### config.mk
export PLATFORM = ihp-sg13g2
export DESIGN_NAME = lsu_ram_bridge
export DESIGN_NICKNAME = d
export VERILOG_FILES = /design/src/rtl/lsu_ram_bridge.sv
export SDC_FILE = /design/constraint.sdc
export NUM_CORES = 1
export LEC_CHECK = 0
export ABC_AREA = 1
export CORE_ASPECT_RATIO = 1.4
export CORE_MARGIN = 25
export CORE_UTILIZATION = 30
export CTS_CLUSTER_SIZE = 8
export DETAILED_ROUTE_END_ITERATION = 10
export DONT_BUFFER_PORTS = 1
export HOLD_SLACK_MARGIN = 0.08
export SETUP_SLACK_MARGIN = 0.2
export SLEW_MARGIN = 20
export SYNTH_ARGS = -nofsm -noshare
export SYNTH_HDL_FRONTEND = slang
export SYNTH_SLANG_ARGS = --single-unit
### constraint.sdc
create_clock -name clk -period 1.4 [get_ports clk]
set_input_delay 0.28 -clock clk [delete_from_list [all_inputs] [get_ports clk]]
set_output_delay 0.28 -clock clk [all_outputs]
set_load 0.1 [all_outputs]
### src/rtl/lsu_ram_bridge.sv
// Load/store bridge from the core request handshake to the byte-banked data RAM.
// Optional macro LSU_UNALIGNED_SPLIT_EN turns misaligned half/word accesses into byte sequences.
//
//   state  | meaning
//   IDLE   | req_ready high, waiting for a request
//   ACCESS | RAM inputs held; read captured on negedge, write at closing posedge
//   RESP   | one-cycle response pulse
module lsu_ram_bridge #(
    parameter logic [31:0] ADDR_BASE = 32'h2000_0000,
    parameter int          ADDR_BITS = 10
) (
    input  logic                 clk,
    input  logic                 rst,
    input  logic                 req_valid,
    output logic                 req_ready,
    input  logic                 req_write,
    input  logic [1:0]           req_size,
    input  logic                 req_signed,
    input  logic [31:0]          req_addr,
    input  logic [31:0]          req_wdata,
    output logic                 resp_valid,
    output logic [31:0]          resp_rdata,
    output logic                 resp_fault,
    output logic [1:0]           ram_size,
    output logic                 ram_we,
    output logic [ADDR_BITS-1:0] ram_addr,
    output logic [31:0]          ram_wdata,
    input  logic [31:0]          ram_rdata
);

    localparam logic [1:0] S_IDLE   = 2'd0;
    localparam logic [1:0] S_ACCESS = 2'd1;
    localparam logic [1:0] S_RESP   = 2'd2;

    localparam logic [31:0] WIN_LAST = (32'd1 << ADDR_BITS) - 32'd1;

    logic [1:0]  state;
    logic        is_write;
    logic        is_signed;
    logic [1:0]  size_q;
    logic [31:0] off;
    logic [1:0]  nbytes_m1;
    logic        misaligned;
    logic        out_of_range;
    logic        fault;
    logic [31:0] ld_data;

`ifdef LSU_UNALIGNED_SPLIT_EN
    logic        split_q;
    logic [1:0]  cnt;
    logic [1:0]  cnt_nx;
    logic [1:0]  last;
    logic [31:0] wdata_q;
    logic [31:0] acc_q;
    logic [31:0] merged;

    assign cnt_nx  = cnt + 2'd1;
    assign merged  = acc_q | ({24'b0, ram_rdata[7:0]} << {cnt, 3'b000});
    assign ld_data = split_q ? merged : ram_rdata;
`else
    assign ld_data = ram_rdata;
`endif

    function automatic logic [31:0] extend(input logic [31:0] d, input logic [1:0] sz,
                                           input logic sgn);
        case (sz)
            2'b00:   return sgn ? {{24{d[7]}}, d[7:0]} : {24'b0, d[7:0]};
            2'b01:   return sgn ? {{16{d[15]}}, d[15:0]} : {16'b0, d[15:0]};
            default: return d;
        endcase
    endfunction

    // The range check covers the last byte touched, so a word straddling the
    // window end is rejected even when its first byte is inside.
    always_comb begin
        off = req_addr - ADDR_BASE;
        case (req_size)
            2'b01:   nbytes_m1 = 2'd1;
            2'b10:   nbytes_m1 = 2'd3;
            default: nbytes_m1 = 2'd0;
        endcase
        misaligned   = (req_size == 2'b01 && req_addr[0]) ||
                       (req_size == 2'b10 && req_addr[1:0] != 2'b00);
        out_of_range = off > (WIN_LAST - {30'b0, nbytes_m1});
`ifdef LSU_UNALIGNED_SPLIT_EN
        fault = (req_size == 2'b11) || out_of_range;
`else
        fault = (req_size == 2'b11) || out_of_range || misaligned;
`endif
    end

    always_ff @(posedge clk) begin
        if (rst) begin
            state      <= S_IDLE;
            req_ready  <= 1'b0;
            is_write   <= 1'b0;
            is_signed  <= 1'b0;
            size_q     <= 2'b00;
            resp_valid <= 1'b0;
            resp_rdata <= 32'b0;
            resp_fault <= 1'b0;
            ram_size   <= 2'b00;
            ram_we     <= 1'b0;
            ram_addr   <= '0;
            ram_wdata  <= 32'b0;
`ifdef LSU_UNALIGNED_SPLIT_EN
            split_q    <= 1'b0;
            cnt        <= 2'd0;
            last       <= 2'd0;
            wdata_q    <= 32'b0;
            acc_q      <= 32'b0;
`endif
        end else begin
            resp_valid <= 1'b0;
            case (state)
                S_IDLE: begin
                    resp_rdata <= 32'b0;
                    resp_fault <= 1'b0;
                    if (req_valid && req_ready) begin
                        req_ready <= 1'b0;
                        is_write  <= req_write;
                        is_signed <= req_signed;
                        size_q    <= req_size;
                        if (fault) begin
                            state      <= S_RESP;
                            resp_valid <= 1'b1;
                            resp_fault <= 1'b1;
                        end else begin
                            state    <= S_ACCESS;
                            ram_we   <= req_write;
                            ram_addr <= off[ADDR_BITS-1:0];
`ifdef LSU_UNALIGNED_SPLIT_EN
                            split_q   <= misaligned;
                            cnt       <= 2'd0;
                            last      <= nbytes_m1;
                            wdata_q   <= req_wdata;
                            acc_q     <= 32'b0;
                            ram_size  <= misaligned ? 2'b00 : req_size;
                            ram_wdata <= misaligned ? {24'b0, req_wdata[7:0]} : req_wdata;
`else
                            ram_size  <= req_size;
                            ram_wdata <= req_wdata;
`endif
                        end
                    end else begin
                        req_ready <= 1'b1;
                    end
                end
                S_ACCESS: begin
`ifdef LSU_UNALIGNED_SPLIT_EN
                    if (split_q && cnt != last) begin
                        cnt       <= cnt_nx;
                        acc_q     <= merged;
                        ram_addr  <= ram_addr + ADDR_BITS'(1);
                        ram_wdata <= {24'b0, wdata_q[{cnt_nx, 3'b000} +: 8]};
                    end else begin
`else
                    begin
`endif
                        ram_we     <= 1'b0;
                        state      <= S_RESP;
                        resp_valid <= 1'b1;
                        resp_rdata <= is_write ? 32'b0 : extend(ld_data, size_q, is_signed);
                    end
                end
                S_RESP: begin
                    state      <= S_IDLE;
                    req_ready  <= 1'b1;
                    resp_rdata <= 32'b0;
                    resp_fault <= 1'b0;
                end
                default: begin
                    state     <= S_IDLE;
                    req_ready <= 1'b0;
                end
            endcase
        end
    end

endmodule
== Word level (Yosys, flattened, before mapping) ==
Cells that the tools add are included.

* Input bits: 103
* Output and inout bits: 80
* Logic and storage cells: 58
* Register bits: 86

* Reductions and logical operators: 16
* $add $sub $neg: 2
* Mux-type cells: 18
* Bitwise operators: 1
* $lt $le $gt $ge: 1
* Equal/unequal tests: 8

{| class="wikitable"
|+ Operators by type and width
! kind !! number
|-
| 32-bit one-hot mux with 2 select lines || 2
|-
| 32-bit 2-to-1 mux || 3
|-
| 32-bit > comparator || 1
|-
| 32-bit by 30-bit subtractor with 32-bit output, second input constant || 1
|-
| 10-bit by 2-bit subtractor with 11-bit output, first input constant || 1
|-
| 2-bit one-hot mux with 2 select lines || 2
|-
| 2-bit nonzero test || 4
|-
| 2-bit by 1-bit equality test with 1-bit output, second input constant || 3
|-
| 2-bit equality test, second input constant || 3
|-
| 1-bit one-hot mux with 2 select lines || 3
|-
| 3-bit AND reduction || 2
|-
| 1-bit 2-to-1 mux || 5
|-
| 2-bit logical NOT || 2
|-
| 2-bit 2-to-1 mux || 2
|-
| 2-bit != test, second input constant || 2
|-
| 1-bit logical AND || 3
|-
| 1-bit logical OR || 3
|-
| 1-bit one-hot mux with 3 select lines || 1
|-
| 2-bit AND reduction || 1
|-
| 2-bit OR reduction || 1
|-
| 1-bit NOT || 1
|}

== Logic depth before layout (Yosys ltp) ==
Gate-level depths: netlist (run 1).

* Word-level depth: 9
* Gate-level depth with buffers: 12
* Mapped depth without buffers: 11

== Least setup slack after synthesis (run 1) ==
Ideal clock, no wire load.

* Path type: register to register
* From: reg req_ready
* To: reg ram_size[0]
* Data arrival time: 1.299 ns
* Path slack: -0.020 ns
* Cell stages (with the launch flop): 10
* Path buffers: 2
* Path through: dfrbpq_1 nand2_1 nor2b_2 inv_2 nor3_2 buf_4 inv_4 buf_4 nand3_1 nand2_1

* Cells in the longest elaborated chain, start to end: 2

{| class="wikitable"
|+ Ends and longest elaborated chain
! item !! RTL line !! source
|-
| start, declared || 15 || <nowiki>output logic req_ready,</nowiki>
|-
| start signal, assigned || 95 || <nowiki>req_ready <= 1'b0;</nowiki>
|-
| start signal, assigned || 120 || <nowiki>req_ready <= 1'b0;</nowiki>
|-
| start signal, assigned || 146 || <nowiki>req_ready <= 1'b1;</nowiki>
|-
| 1-bit logical AND || 119 || <nowiki>if (req_valid && req_ready) begin</nowiki>
|-
| 3-bit AND reduction (no line) || -- ||
|-
| end signal, assigned || 141 || <nowiki>ram_size <= req_size;</nowiki>
|-
| end, declared || 24 || <nowiki>output logic [1:0] ram_size,</nowiki>
|}

Every way passes these cells.
A chain may end at the register's enable or synchronous reset.

== Final worst setup path (run 1) ==
* From: reg req_ready
* To: out req_ready

No word-level cell between the ends.

==> tab_implementation.tex, run 1 <==
\begin{tabular}{lr}
\hline
Metric & Value \\
\hline
\multicolumn{2}{l}{\textbf{Critical path}} \\
\quad Data arrival at the endpoint of the critical path & 0.85 ns \\
\quad Setup slack, reg-to-reg & 0.29 ns \\
\quad Critical-path top delay cell & sg13g2\_buf\_1 \\
\quad Classification of the worst setup path & flop to output port \\
\quad Count of buffering cells on the critical path with inverters included & 1 \\
\quad Worst path top cell family by delay & buffers and inverters \\
\quad CP Data Required Time & 1.12 ns \\
\quad Critical-path cell list & buf\_1 \\
\quad Top fanout value on the critical path & 2 \\
\quad Category of the worst setup path capture point & output port \\
\quad Stage delay of the slowest cell on the critical path & 0.37 ns \\
\quad Critical Path Start Type & flop \\
\multicolumn{2}{l}{\textbf{Final layout}} \\
\quad Count of fill cells added during filler insertion & 1,518 \\
\quad Area added between synthesis and finish & 25.9\% \\
\quad Final Util & 39.0\% \\
\quad Final std cell area, no fill & 9340 um\^{}2 \\
\quad Number of inserted diodes & 0 \\
\quad Proportion of layout cells with a drive suffix above 1 & 12.2\% \\
\quad Nets & 717 \\
\multicolumn{2}{l}{\textbf{Placement}} \\
\quad Global placement routability congestion & 0.591 \\
\quad Total of buffers placed on input and output ports & 0 \\
\quad Placed inst area & 8140 um\^{}2 \\
\quad Detailed placer's ending HPWL & 15,200 um \\
\multicolumn{2}{l}{\textbf{Die}} \\
\quad Placeable core region & 24,000 um\^{}2 \\
\quad Initial core utilization & 31.0\% \\
\quad Floorplan die area & 43,200 um\^{}2 \\
\quad \# rows & 48 \\
\quad Ports & 183 \\
\quad Total number of tap cells & 0 \\
\quad Die height & 236 um \\
\quad Chip width & 183 um \\
\multicolumn{2}{l}{\textbf{Drt}} \\
\quad ANT nets after route & 0 \\
\quad \# DRC & 0 \\
\quad DRC violation total after the first TritonRoute iteration & 217 \\
\quad Via density & 5.49 \\
\quad Detailed-route via count & 3,417 \\
\quad Pre-Repair DR Iteration Count & 4 \\
\quad Routed wire length & 19,600 um \\
\quad Wirelength per Cell & 31.5 um \\
\multicolumn{2}{l}{\textbf{Clock tree}} \\
\quad Htree depth & 4 \\
\quad Clock tree buffer depth & 2 \\
\quad Total number of clock tree sinks & 86 \\
\quad Number of buffers created by CTS & 17 \\
\quad Clock slew at reported path FFs & 0.03 ns \\
\quad Clock tree from TritonCTS & done \\
\quad Clock latency reported for the late side of the worst-skew pair & 0.30 ns \\
\quad Root buffer cell & sg13g2\_buf\_8 \\
\multicolumn{2}{l}{\textbf{Synth}} \\
\quad Number of flip-flops and latches in the synthesized netlist & 86 \\
\quad Dominant combinational cell family by area after synthesis & simple AND/OR/NAND/NOR gates \\
\quad Netlist area before placement & 7420 um\^{}2 \\
\quad Count of different cell masters after synthesis & 21 \\
\quad Register area share after synthesis & 56.8\% \\
\quad Post-Syn Area per Cell & 15.6 um\^{}2 \\
\quad Area fraction in compound gates after synthesis & 8.63\% \\
\quad Area fraction in and, or, nand and nor cells after synthesis & 25.3\% \\
\quad Post-synthesis mux area share & 0\% \\
\quad Number of instances in the synthesized netlist & 476 \\
\quad Post-synthesis xor/xnor area fraction & 0\% \\
\quad YS warnings & 1 \\
\multicolumn{2}{l}{\textbf{STA}} \\
\quad Max Clock Skew & 0.00941 ns \\
\quad Max-fanout violation count & 2 \\
\quad Pins over their slew limit & 0 \\
\quad Final setup violation count & 0 \\
\quad Min cycle time layout & 1.13 ns \\
\quad Part of the cycle the worst path needs & 80.6\% \\
\quad Hold violation total from the final report & 0 \\
\quad Slew of the pin with the lowest slew margin & 0.486 ns \\
\quad RSZ-0062 raised after global routing & true \\
\quad Worst rel slew slack & 80.6\% \\
\quad Achievable clock frequency & 0.886 GHz \\
\multicolumn{2}{l}{\textbf{Power and ir drop}} \\
\quad Peak supply drop & 0.00487 V \\
\quad Cell Pwr Density & 647 nW/um\^{}2 \\
\quad Leakage dissipation & 958 nW \\
\multicolumn{2}{l}{\textbf{Job}} \\
\quad Max-Cap Viols & 0 \\
\multicolumn{2}{l}{\textbf{Global routing}} \\
\quad Global-route wire length before repair & 27,300 um \\
\quad Pin count of the biggest net entering global routing & 81 \\
\quad Global route total overflow & 0 \\
\quad Combined global-route utilization of all metal layers & 5.93\% \\
\quad Number of antenna violations at the first check in global routing & 0 \\
\quad Number of global-route vias before repair & 3,413 \\
\multicolumn{2}{l}{\textbf{Min path}} \\
\quad Min-delay worst type & input pin to flop \\
\multicolumn{2}{l}{\textbf{Run status}} \\
\quad Status & finished, violations left \\
\quad Failing checks & max-fanout violations \\
\hline
\end{tabular}
## cells in the mapped netlist
master,number,area (um^2)
sg13g2_a21oi_1,31,281
sg13g2_a22oi_1,8,86.8
sg13g2_buf_1,14,102
sg13g2_buf_16,1,45.4
sg13g2_buf_4,8,116
sg13g2_buf_8,6,142
sg13g2_dfrbpq_1,86,4210
sg13g2_inv_1,48,261
sg13g2_inv_2,1,7.26
sg13g2_inv_4,1,10.9
sg13g2_nand2_1,71,515
sg13g2_nand2b_1,2,18.1
sg13g2_nand3_1,7,63.5
sg13g2_nor2_1,110,798
sg13g2_nor2_2,3,32.7
sg13g2_nor2b_1,1,9.07
sg13g2_nor2b_2,1,12.7
sg13g2_nor3_1,45,408
sg13g2_nor3_2,1,16.3
sg13g2_o21ai_1,30,272
sg13g2_tiehi,1,7.26
## routing by layer
layer	GRT usage, %	wire, um
Metal5	0	0
Metal3	9.88	9380
Metal4	0	298
Metal2	14.3	9910
## through the flow
step                      cells  total power [W]  setup slack (ns)  hold slack (ns)  TNS (ns)
after floorplan             561          0.00350             0.208            0.292         0
after detailed placement    579          0.00350           -0.0326            0.301   -0.0578
after global placement      578          0.00350            0.0271            0.295         0
after CTS                   611          0.00608             0.204           0.0578         0
final                       622          0.00604             0.271           0.0520         0
after global routing        622          0.00624             0.181           0.0586         0
## report_power, final
part           internal [W]  switching, W
Combinational     0.0000441      0.000114
Clock               0.00173      0.000801
Sequential          0.00334    0.00000982
Total               0.00512      0.000924
## worst paths after layout
check / cells after the start / start / end
max: 1 / req_ready / req_ready
max reg2reg: 10 / state[1] / ram_size[1]
min: 1 / rst / resp_rdata[15]
min reg2reg: 2 / resp_rdata[17] / resp_rdata[17]
## placed cells by master (no fill, tap or decap), types with 4 or more instances in the layout
cell / netlist / layout
sg13g2_nor2_1: 110 / 102
sg13g2_tiehi: 1 / 86
sg13g2_dfrbpq_1: 86 / 83
sg13g2_nand2_1: 71 / 69
sg13g2_inv_1: 48 / 58
sg13g2_nor3_1: 45 / 38
sg13g2_a21oi_1: 31 / 31
sg13g2_o21ai_1: 30 / 30
sg13g2_buf_1: 14 / 25
sg13g2_buf_16: 1 / 21
sg13g2_buf_2: 0 / 21
sg13g2_nor2_2: 3 / 11
sg13g2_a22oi_1: 8 / 8
sg13g2_nor3_2: 1 / 8
sg13g2_nand3_1: 7 / 7
sg13g2_dlygate4sd3_1: 0 / 6
sg13g2_buf_4: 8 / 4
## final cells by class
class	count	area, um^2	share of cell area [%]
clock buffers	17	749	8.02
clock inverters	10	54.4	0.583
inverters	50	290	3.11
multi-input cells	310	2600	27.9
flip-flops and latches	86	4220	45.2
tie cells	86	624	6.68
repair buffers	63	802	8.59
## kinds of logic after synthesis
kind of cell | Yosys count
flip-flops | 86
other | 1
AND/OR/NAND/NOR | 241
buffers and inverters | 79
AO/OA/AOI/OAI | 69
## flip-flops by register name, summed over array words and instances, names as in the netlist
signal      count
resp_rdata     32
req_ready       1
ram_size        2
resp_fault      1
state           2
size_q          2
resp_valid      1
ram_we          1
is_write        1
is_signed       1
ram_wdata      32
ram_addr       10
## repair_timing
action,CTS,global route
pin swaps,2,6
gates resized for setup,3,30
setup buffers,4,5
hold buffers,1,6
gates cloned,0,0
endpoints found under the hold margin,31,51
setup endpoints to repair,34,53
(Power assumes the default switching activity.)
==> run 2: changes to the inputs <==
clock period = 1.1 ns   (was 1.4 ns; I/O delays follow)
==> tab_implementation.tex, run 2 (synthesized netlist as in run 1, its figures left out) <==
\begin{tabular}{lr}
\hline
Metric & Value \\
\hline
\multicolumn{2}{l}{\textbf{Run status}} \\
\quad Status & finished, violations left \\
\quad Failing checks & negative hold slack, max-fanout violations \\
\multicolumn{2}{l}{\textbf{Die}} \\
\quad Floorplan die area & 43,200 um\^{}2 \\
\quad Initial core utilization & 31.0\% \\
\quad \# rows & 48 \\
\quad Die height & 236 um \\
\quad Total number of tap cells & 0 \\
\quad Ports & 183 \\
\quad Placeable core region & 24,000 um\^{}2 \\
\quad Chip width & 183 um \\
\multicolumn{2}{l}{\textbf{Clock tree}} \\
\quad Root buffer cell & sg13g2\_buf\_8 \\
\quad Clock slew at reported path FFs & 0.03 ns \\
\quad Clock tree from TritonCTS & done \\
\quad Number of buffers created by CTS & 17 \\
\quad Clock tree buffer depth & 2 \\
\quad Htree depth & 4 \\
\quad Clock latency reported for the late side of the worst-skew pair & 0.30 ns \\
\quad Total number of clock tree sinks & 86 \\
\multicolumn{2}{l}{\textbf{Critical path}} \\
\quad FF-to-FF End & ram\_wdata[4] \\
\quad Category of the worst setup path capture point & flop \\
\quad Launching element of the worst setup path & state[1] \\
\quad Setup slack, reg-to-reg & 0.006 ns \\
\quad Data arrival at the endpoint of the critical path & 1.24 ns \\
\quad Classification of the worst setup path & flop to flop \\
\quad Top fanout value on the critical path & 8 \\
\quad CP Data Required Time & 1.25 ns \\
\quad Critical R2R Launch & state[1] \\
\quad Critical Path Start Type & flop \\
\quad Cells on worst reg2reg path & 9 \\
\multicolumn{2}{l}{\textbf{Placement}} \\
\quad Post-placement setup slack & -0.150 ns \\
\quad Placed instance count & 662 \\
\quad Total of buffers placed on input and output ports & 0 \\
\quad Global placement routability congestion & 0.591 \\
\quad Detailed placer's ending HPWL & 15,000 um \\
\multicolumn{2}{l}{\textbf{STA}} \\
\quad Worst rel slew slack & 90.8\% \\
\quad Achievable clock frequency & 0.914 GHz \\
\quad Final setup violation count & 0 \\
\quad Max Clock Skew & 0.0130 ns \\
\quad Slew of the pin with the lowest slew margin & 0.230 ns \\
\quad Part of the cycle the worst path needs & 99.4\% \\
\quad Max-fanout violation count & 1 \\
\quad Final hold slack & -0.0153 ns \\
\quad Setup WS post-layout & 0.00635 ns \\
\quad Hold violation total from the final report & 23 \\
\quad RSZ-0062 raised after global routing & true \\
\quad Pins over their slew limit & 0 \\
\quad Min cycle time layout & 1.09 ns \\
\multicolumn{2}{l}{\textbf{Drt}} \\
\quad ANT nets after route & 0 \\
\quad Pre-Repair DR Iteration Count & 4 \\
\quad Via density & 5.27 \\
\quad \# DRC & 0 \\
\quad Routed wire length & 21,400 um \\
\quad Wirelength per Cell & 29.1 um \\
\quad Detailed-route via count & 3,870 \\
\quad DRC violation total after the first TritonRoute iteration & 193 \\
\multicolumn{2}{l}{\textbf{Final layout}} \\
\quad Nets & 824 \\
\quad Final Instance Count excl. Fillers & 734 \\
\quad Most common cell after layout, fill and taps aside & sg13g2\_buf\_8 \\
\quad Proportion of layout cells with a drive suffix above 1 & 33.1\% \\
\quad Leading cell types in the layout, fill and taps excluded & sg13g2\_buf\_8 (93), sg13g2\_tiehi (86), sg13g2\_nor2\_1 (71) \\
\quad Largest registers & ram\_wdata (32), resp\_rdata (32), ram\_addr (10) \\
\quad Number of inserted diodes & 0 \\
\quad Area added between synthesis and finish & 64.9\% \\
\quad Count of fill cells added during filler insertion & 1,269 \\
\multicolumn{2}{l}{\textbf{Global routing}} \\
\quad Global-route wire length before repair & 29,900 um \\
\quad Global route total overflow & 0 \\
\quad Pin count of the biggest net entering global routing & 81 \\
\quad Number of antenna violations at the first check in global routing & 0 \\
\quad Number of global-route vias before repair & 3,946 \\
\quad Combined global-route utilization of all metal layers & 6.33\% \\
\multicolumn{2}{l}{\textbf{Min path}} \\
\quad Hold path start & rst \\
\quad Hold Path Cell Cnt & 1 \\
\quad Min-delay worst type & input pin to flop \\
\quad Min-Delay Endpoint & ram\_wdata[14] \\
\multicolumn{2}{l}{\textbf{Job}} \\
\quad Max-Cap Viols & 0 \\
\multicolumn{2}{l}{\textbf{Power and ir drop}} \\
\quad Peak supply drop & 0.00642 V \\
\quad Leakage dissipation & 872 nW \\
\quad Cell Pwr Density & 641 nW/um\^{}2 \\
\hline
\end{tabular}
run 2: final cells by class:
cell class	instances	area, um^2	area share [%]
clock buffers	22	786	6.42
clock inverters	10	54.4	0.445
inverters	50	294	2.40
multi-input cells	310	2740	22.4
flip-flops and latches	86	4300	35.1
tie cells	86	624	5.10
repair buffers	170	3440	28.1
run 2: how the worst max path moves through the flow:
stage                     depth (start not counted)       endpoint
after global routing                              9    ram_addr[7]
final                                             9   ram_wdata[4]
after detailed placement                         11   ram_wdata[0]
after floorplan                                   9    ram_addr[0]
after CTS                                        10  ram_wdata[16]
after global placement                           13   ram_wdata[5]
run 2: metal layers:
metal	wire (um)	GRT usage [%]	share of wire (%)
Metal2	12300	16.7	57
Metal3	8660	9.49	40
Metal4	432	0	2.0
Metal5	0	0	0
run 2: per-stage QoR:
| step | setup TNS, ns | area, um^2 | power [W] | hold slack (ns) | utilization, % |
|---|---|---|---|---|---|
| 2_1_floorplan | -1.92 | 8100 | 0.00446 | 0.292 | - |
| 5_1_grt | -0.478 | 12200 | 0.00809 | -0.0267 | 51.1 |
| 4_1_cts | 0 | 11300 | 0.00788 | -0.000353 | 47.3 |
| 3_3_place_gp | -4.06 | 8940 | 0.00446 | 0.288 | 37.3 |
| 3_5_place_dp | -4.38 | 8940 | 0.00446 | 0.287 | 37.3 |
| 6_report | 0 | 12200 | 0.00784 | -0.0153 | 51.1 |
run 2: critical path, cell delays in order, from the launching register on:
cell and delay [ns]:
sg13g2_dfrbpq_2 0.19, sg13g2_nor2_2 0.07, sg13g2_nor2b_2 0.12, sg13g2_inv_2 0.05
sg13g2_nor3_2 0.09, sg13g2_buf_8 0.12, sg13g2_buf_16 0.09, sg13g2_buf_16 0.07
sg13g2_nor2_1 0.04, sg13g2_nor3_1 0.12
run 2: report_power, final:
part | internal (W) | switching [W]
sequential | 0.00426 | 0.00000816
combinational | 0.000112 | 0.000152
clock | 0.00225 | 0.00106
total | 0.00663 | 0.00122
run 2: repair_timing:
action / CTS / global route
endpoints found under the setup margin: 158 / 148
gates resized for setup: 179 / 130
pin swaps: 13 / 18
setup buffers: 12 / 7
hold buffers: 18 / 3
hold endpoints to repair: 84 / 79
==> run 3: changes to the inputs <==
clock period = 1 ns   (was 1.1 ns; I/O delays follow)
==> tab_implementation.tex, run 3 (synthesized netlist as in run 1, its figures left out) <==
\begin{tabular}{lr}
\hline
Metric & Value \\
\hline
\multicolumn{2}{l}{\textbf{STA}} \\
\quad Pins over their slew limit & 0 \\
\quad Max Clock Skew & 0.00254 ns \\
\quad Final hold slack & -0.0297 ns \\
\quad Setup WS post-layout & -0.116 ns \\
\quad Min cycle time layout & 1.12 ns \\
\quad Hold violation total from the final report & 40 \\
\quad Fin Setup TNS & -4.16 ns \\
\quad Achievable clock frequency & 0.896 GHz \\
\quad RSZ-0062 raised after global routing & true \\
\quad Slew of the pin with the lowest slew margin & 0.178 ns \\
\quad Worst rel slew slack & 92.9\% \\
\quad Part of the cycle the worst path needs & 112\% \\
\quad Final setup violation count & 78 \\
\quad Max-fanout violation count & 1 \\
\multicolumn{2}{l}{\textbf{Critical path}} \\
\quad Category of the worst setup path capture point & flop \\
\quad Data arrival at the endpoint of the critical path & 1.27 ns \\
\quad Critical Path Start Type & flop \\
\quad Classification of the worst setup path & flop to flop \\
\quad CP Data Required Time & 1.15 ns \\
\quad Top fanout value on the critical path & 7 \\
\multicolumn{2}{l}{\textbf{Final layout}} \\
\quad Area added between synthesis and finish & 96.3\% \\
\quad Number of inserted diodes & 0 \\
\quad Largest registers & ram\_wdata (32), resp\_rdata (32), ram\_addr (10) \\
\quad Final std cell area, no fill & 14,600 um\^{}2 \\
\quad Leading cell types in the layout, fill and taps excluded & sg13g2\_buf\_1 (104), sg13g2\_buf\_16 (96), sg13g2\_tiehi (86) \\
\quad Area of the multi-input gates & 2860 um\^{}2 \\
\quad Final Util & 60.8\% \\
\quad Most common cell after layout, fill and taps aside & sg13g2\_buf\_1 \\
\quad Sequential Area & 4360 um\^{}2 \\
\quad Nets & 908 \\
\quad Count of fill cells added during filler insertion & 1,097 \\
\quad Proportion of layout cells with a drive suffix above 1 & 38.9\% \\
\multicolumn{2}{l}{\textbf{Global routing}} \\
\quad Global route total overflow & 0 \\
\quad Busiest layer in global routing & Metal2 \\
\quad Global-route wire length before repair & 35,000 um \\
\quad Combined global-route utilization of all metal layers & 7.59\% \\
\quad Number of global-route vias before repair & 4,197 \\
\quad Pin count of the biggest net entering global routing & 81 \\
\quad GR Layer Usage Metal2 & 20.4\% \\
\quad Number of antenna violations at the first check in global routing & 0 \\
\quad Grt Metal3 use & 11.0\% \\
\quad GR Layer Usage Metal4 & 0.105\% \\
\multicolumn{2}{l}{\textbf{Die}} \\
\quad Placeable core region & 24,000 um\^{}2 \\
\quad Total number of tap cells & 0 \\
\quad Chip width & 183 um \\
\quad Die height & 236 um \\
\quad Floorplan die area & 43,200 um\^{}2 \\
\quad Ports & 183 \\
\quad \# rows & 48 \\
\quad Initial core utilization & 31.0\% \\
\multicolumn{2}{l}{\textbf{Drt}} \\
\quad \# DRC & 0 \\
\quad Via density & 5.29 \\
\quad Pre-Repair DR Iteration Count & 4 \\
\quad ANT nets after route & 0 \\
\quad Detailed-route via count & 4,297 \\
\quad DRC violation total after the first TritonRoute iteration & 254 \\
\quad Wirelength per Cell & 31.9 um \\
\quad Routed wire length & 25,900 um \\
\multicolumn{2}{l}{\textbf{Clock tree}} \\
\quad Total number of clock tree sinks & 86 \\
\quad Clock slew at reported path FFs & 0.03 ns \\
\quad Clock tree from TritonCTS & done \\
\quad Clock latency reported for the late side of the worst-skew pair & 0.29 ns \\
\quad Htree depth & 4 \\
\quad Number of buffers created by CTS & 17 \\
\quad Root buffer cell & sg13g2\_buf\_8 \\
\quad Clock tree buffer depth & 2 \\
\multicolumn{2}{l}{\textbf{Min path}} \\
\quad Min-delay worst type & input pin to flop \\
\multicolumn{2}{l}{\textbf{Power and ir drop}} \\
\quad Leakage dissipation & 795 nW \\
\quad Cell Pwr Density & 590 nW/um\^{}2 \\
\quad Peak supply drop & 0.0126 V \\
\quad Total power draw & 0.00860 W \\
\multicolumn{2}{l}{\textbf{Placement}} \\
\quad Post-placement setup slack & -0.285 ns \\
\quad Total of buffers placed on input and output ports & 0 \\
\quad Detailed placer's ending HPWL & 15,900 um \\
\quad Placed inst area & 9090 um\^{}2 \\
\quad Global placement routability congestion & 0.609 \\
\multicolumn{2}{l}{\textbf{Run status}} \\
\quad Failing checks & negative hold slack, max-fanout violations, negative setup slack \\
\quad Status & finished, violations left \\
\multicolumn{2}{l}{\textbf{Job}} \\
\quad Max-Cap Viols & 0 \\
\hline
\end{tabular}
==> run 3: cell count changes in the layout (fill, tap and decap cells not counted), sizes merged <==
cell and change:
buf +81, dlygate4sd3 -2
==> run 3: through the flow <==
stage	hold WS (ns)	instances
6_report	-0.0297	813
5_1_grt	-0.0385	813
2_1_floorplan	0.292	561
3_5_place_dp	0.291	671
4_1_cts	-0.0298	763
3_3_place_gp	0.290	671
==> run 3: area by class of cell <==
class | instances | area share [%]
timing repair buffer | 254 | 38.5
inverter | 50 | 2.12
tie | 86 | 4.29
clock inverter | 10 | 0.374
clock buffer | 17 | 5.15
multi-input combinational | 310 | 19.6
sequential | 86 | 29.9
==> run 3: per-layer routing <==
metal / wire length (um) / vias up / part of all wire (%)
Metal5: 0 / - / 0
Metal4: 734 / 0 / 2.8
Metal3: 10500 / 116 / 41
Metal2: 14700 / 2025 / 57
Metal1: - / 2156 / -
==> run 3: what timing repair did <==
| item | CTS | global route |
|---|---|---|
| hold endpoints to repair | 84 | 80 |
| setup buffers | 58 | 38 |
| setup endpoints to repair | 159 | 166 |
| hold buffers | 7 | 12 |
| resized for setup | 383 | 61 |
| pin swaps | 14 | 13 |
==> run 3: path summary, 6_finish.rpt <==
check / from / to / slack, ns / cells after the start
max: state[1] / ram_wdata[22] / -0.12 / 9
min: rst / ram_wdata[17] / -0.03 / 1
max reg2reg: state[1] / ram_wdata[22] / -0.12 / 9
min reg2reg: ram_wdata[30] / ram_wdata[30] / 0.32 / 2
==> run 3: critical path: stages (launching register included) <==
cell             delay, ns
sg13g2_dfrbpq_2       0.18
sg13g2_nor2_2         0.06
sg13g2_nor2b_2        0.12
sg13g2_inv_2          0.05
sg13g2_nor3_2         0.10
sg13g2_buf_8          0.13
sg13g2_buf_2          0.09
sg13g2_buf_8          0.08
sg13g2_nor2_1         0.05
sg13g2_nor3_1         0.11
==> run 3: power breakdown <==
group | total, W | internal, W | switching (W)
Clock | 0.00359 | 0.00242 | 0.00117
Sequential | 0.00470 | 0.00469 | 0.00000938
Combinational | 0.000303 | 0.000126 | 0.000177
Total | 0.00860 | 0.00724 | 0.00135
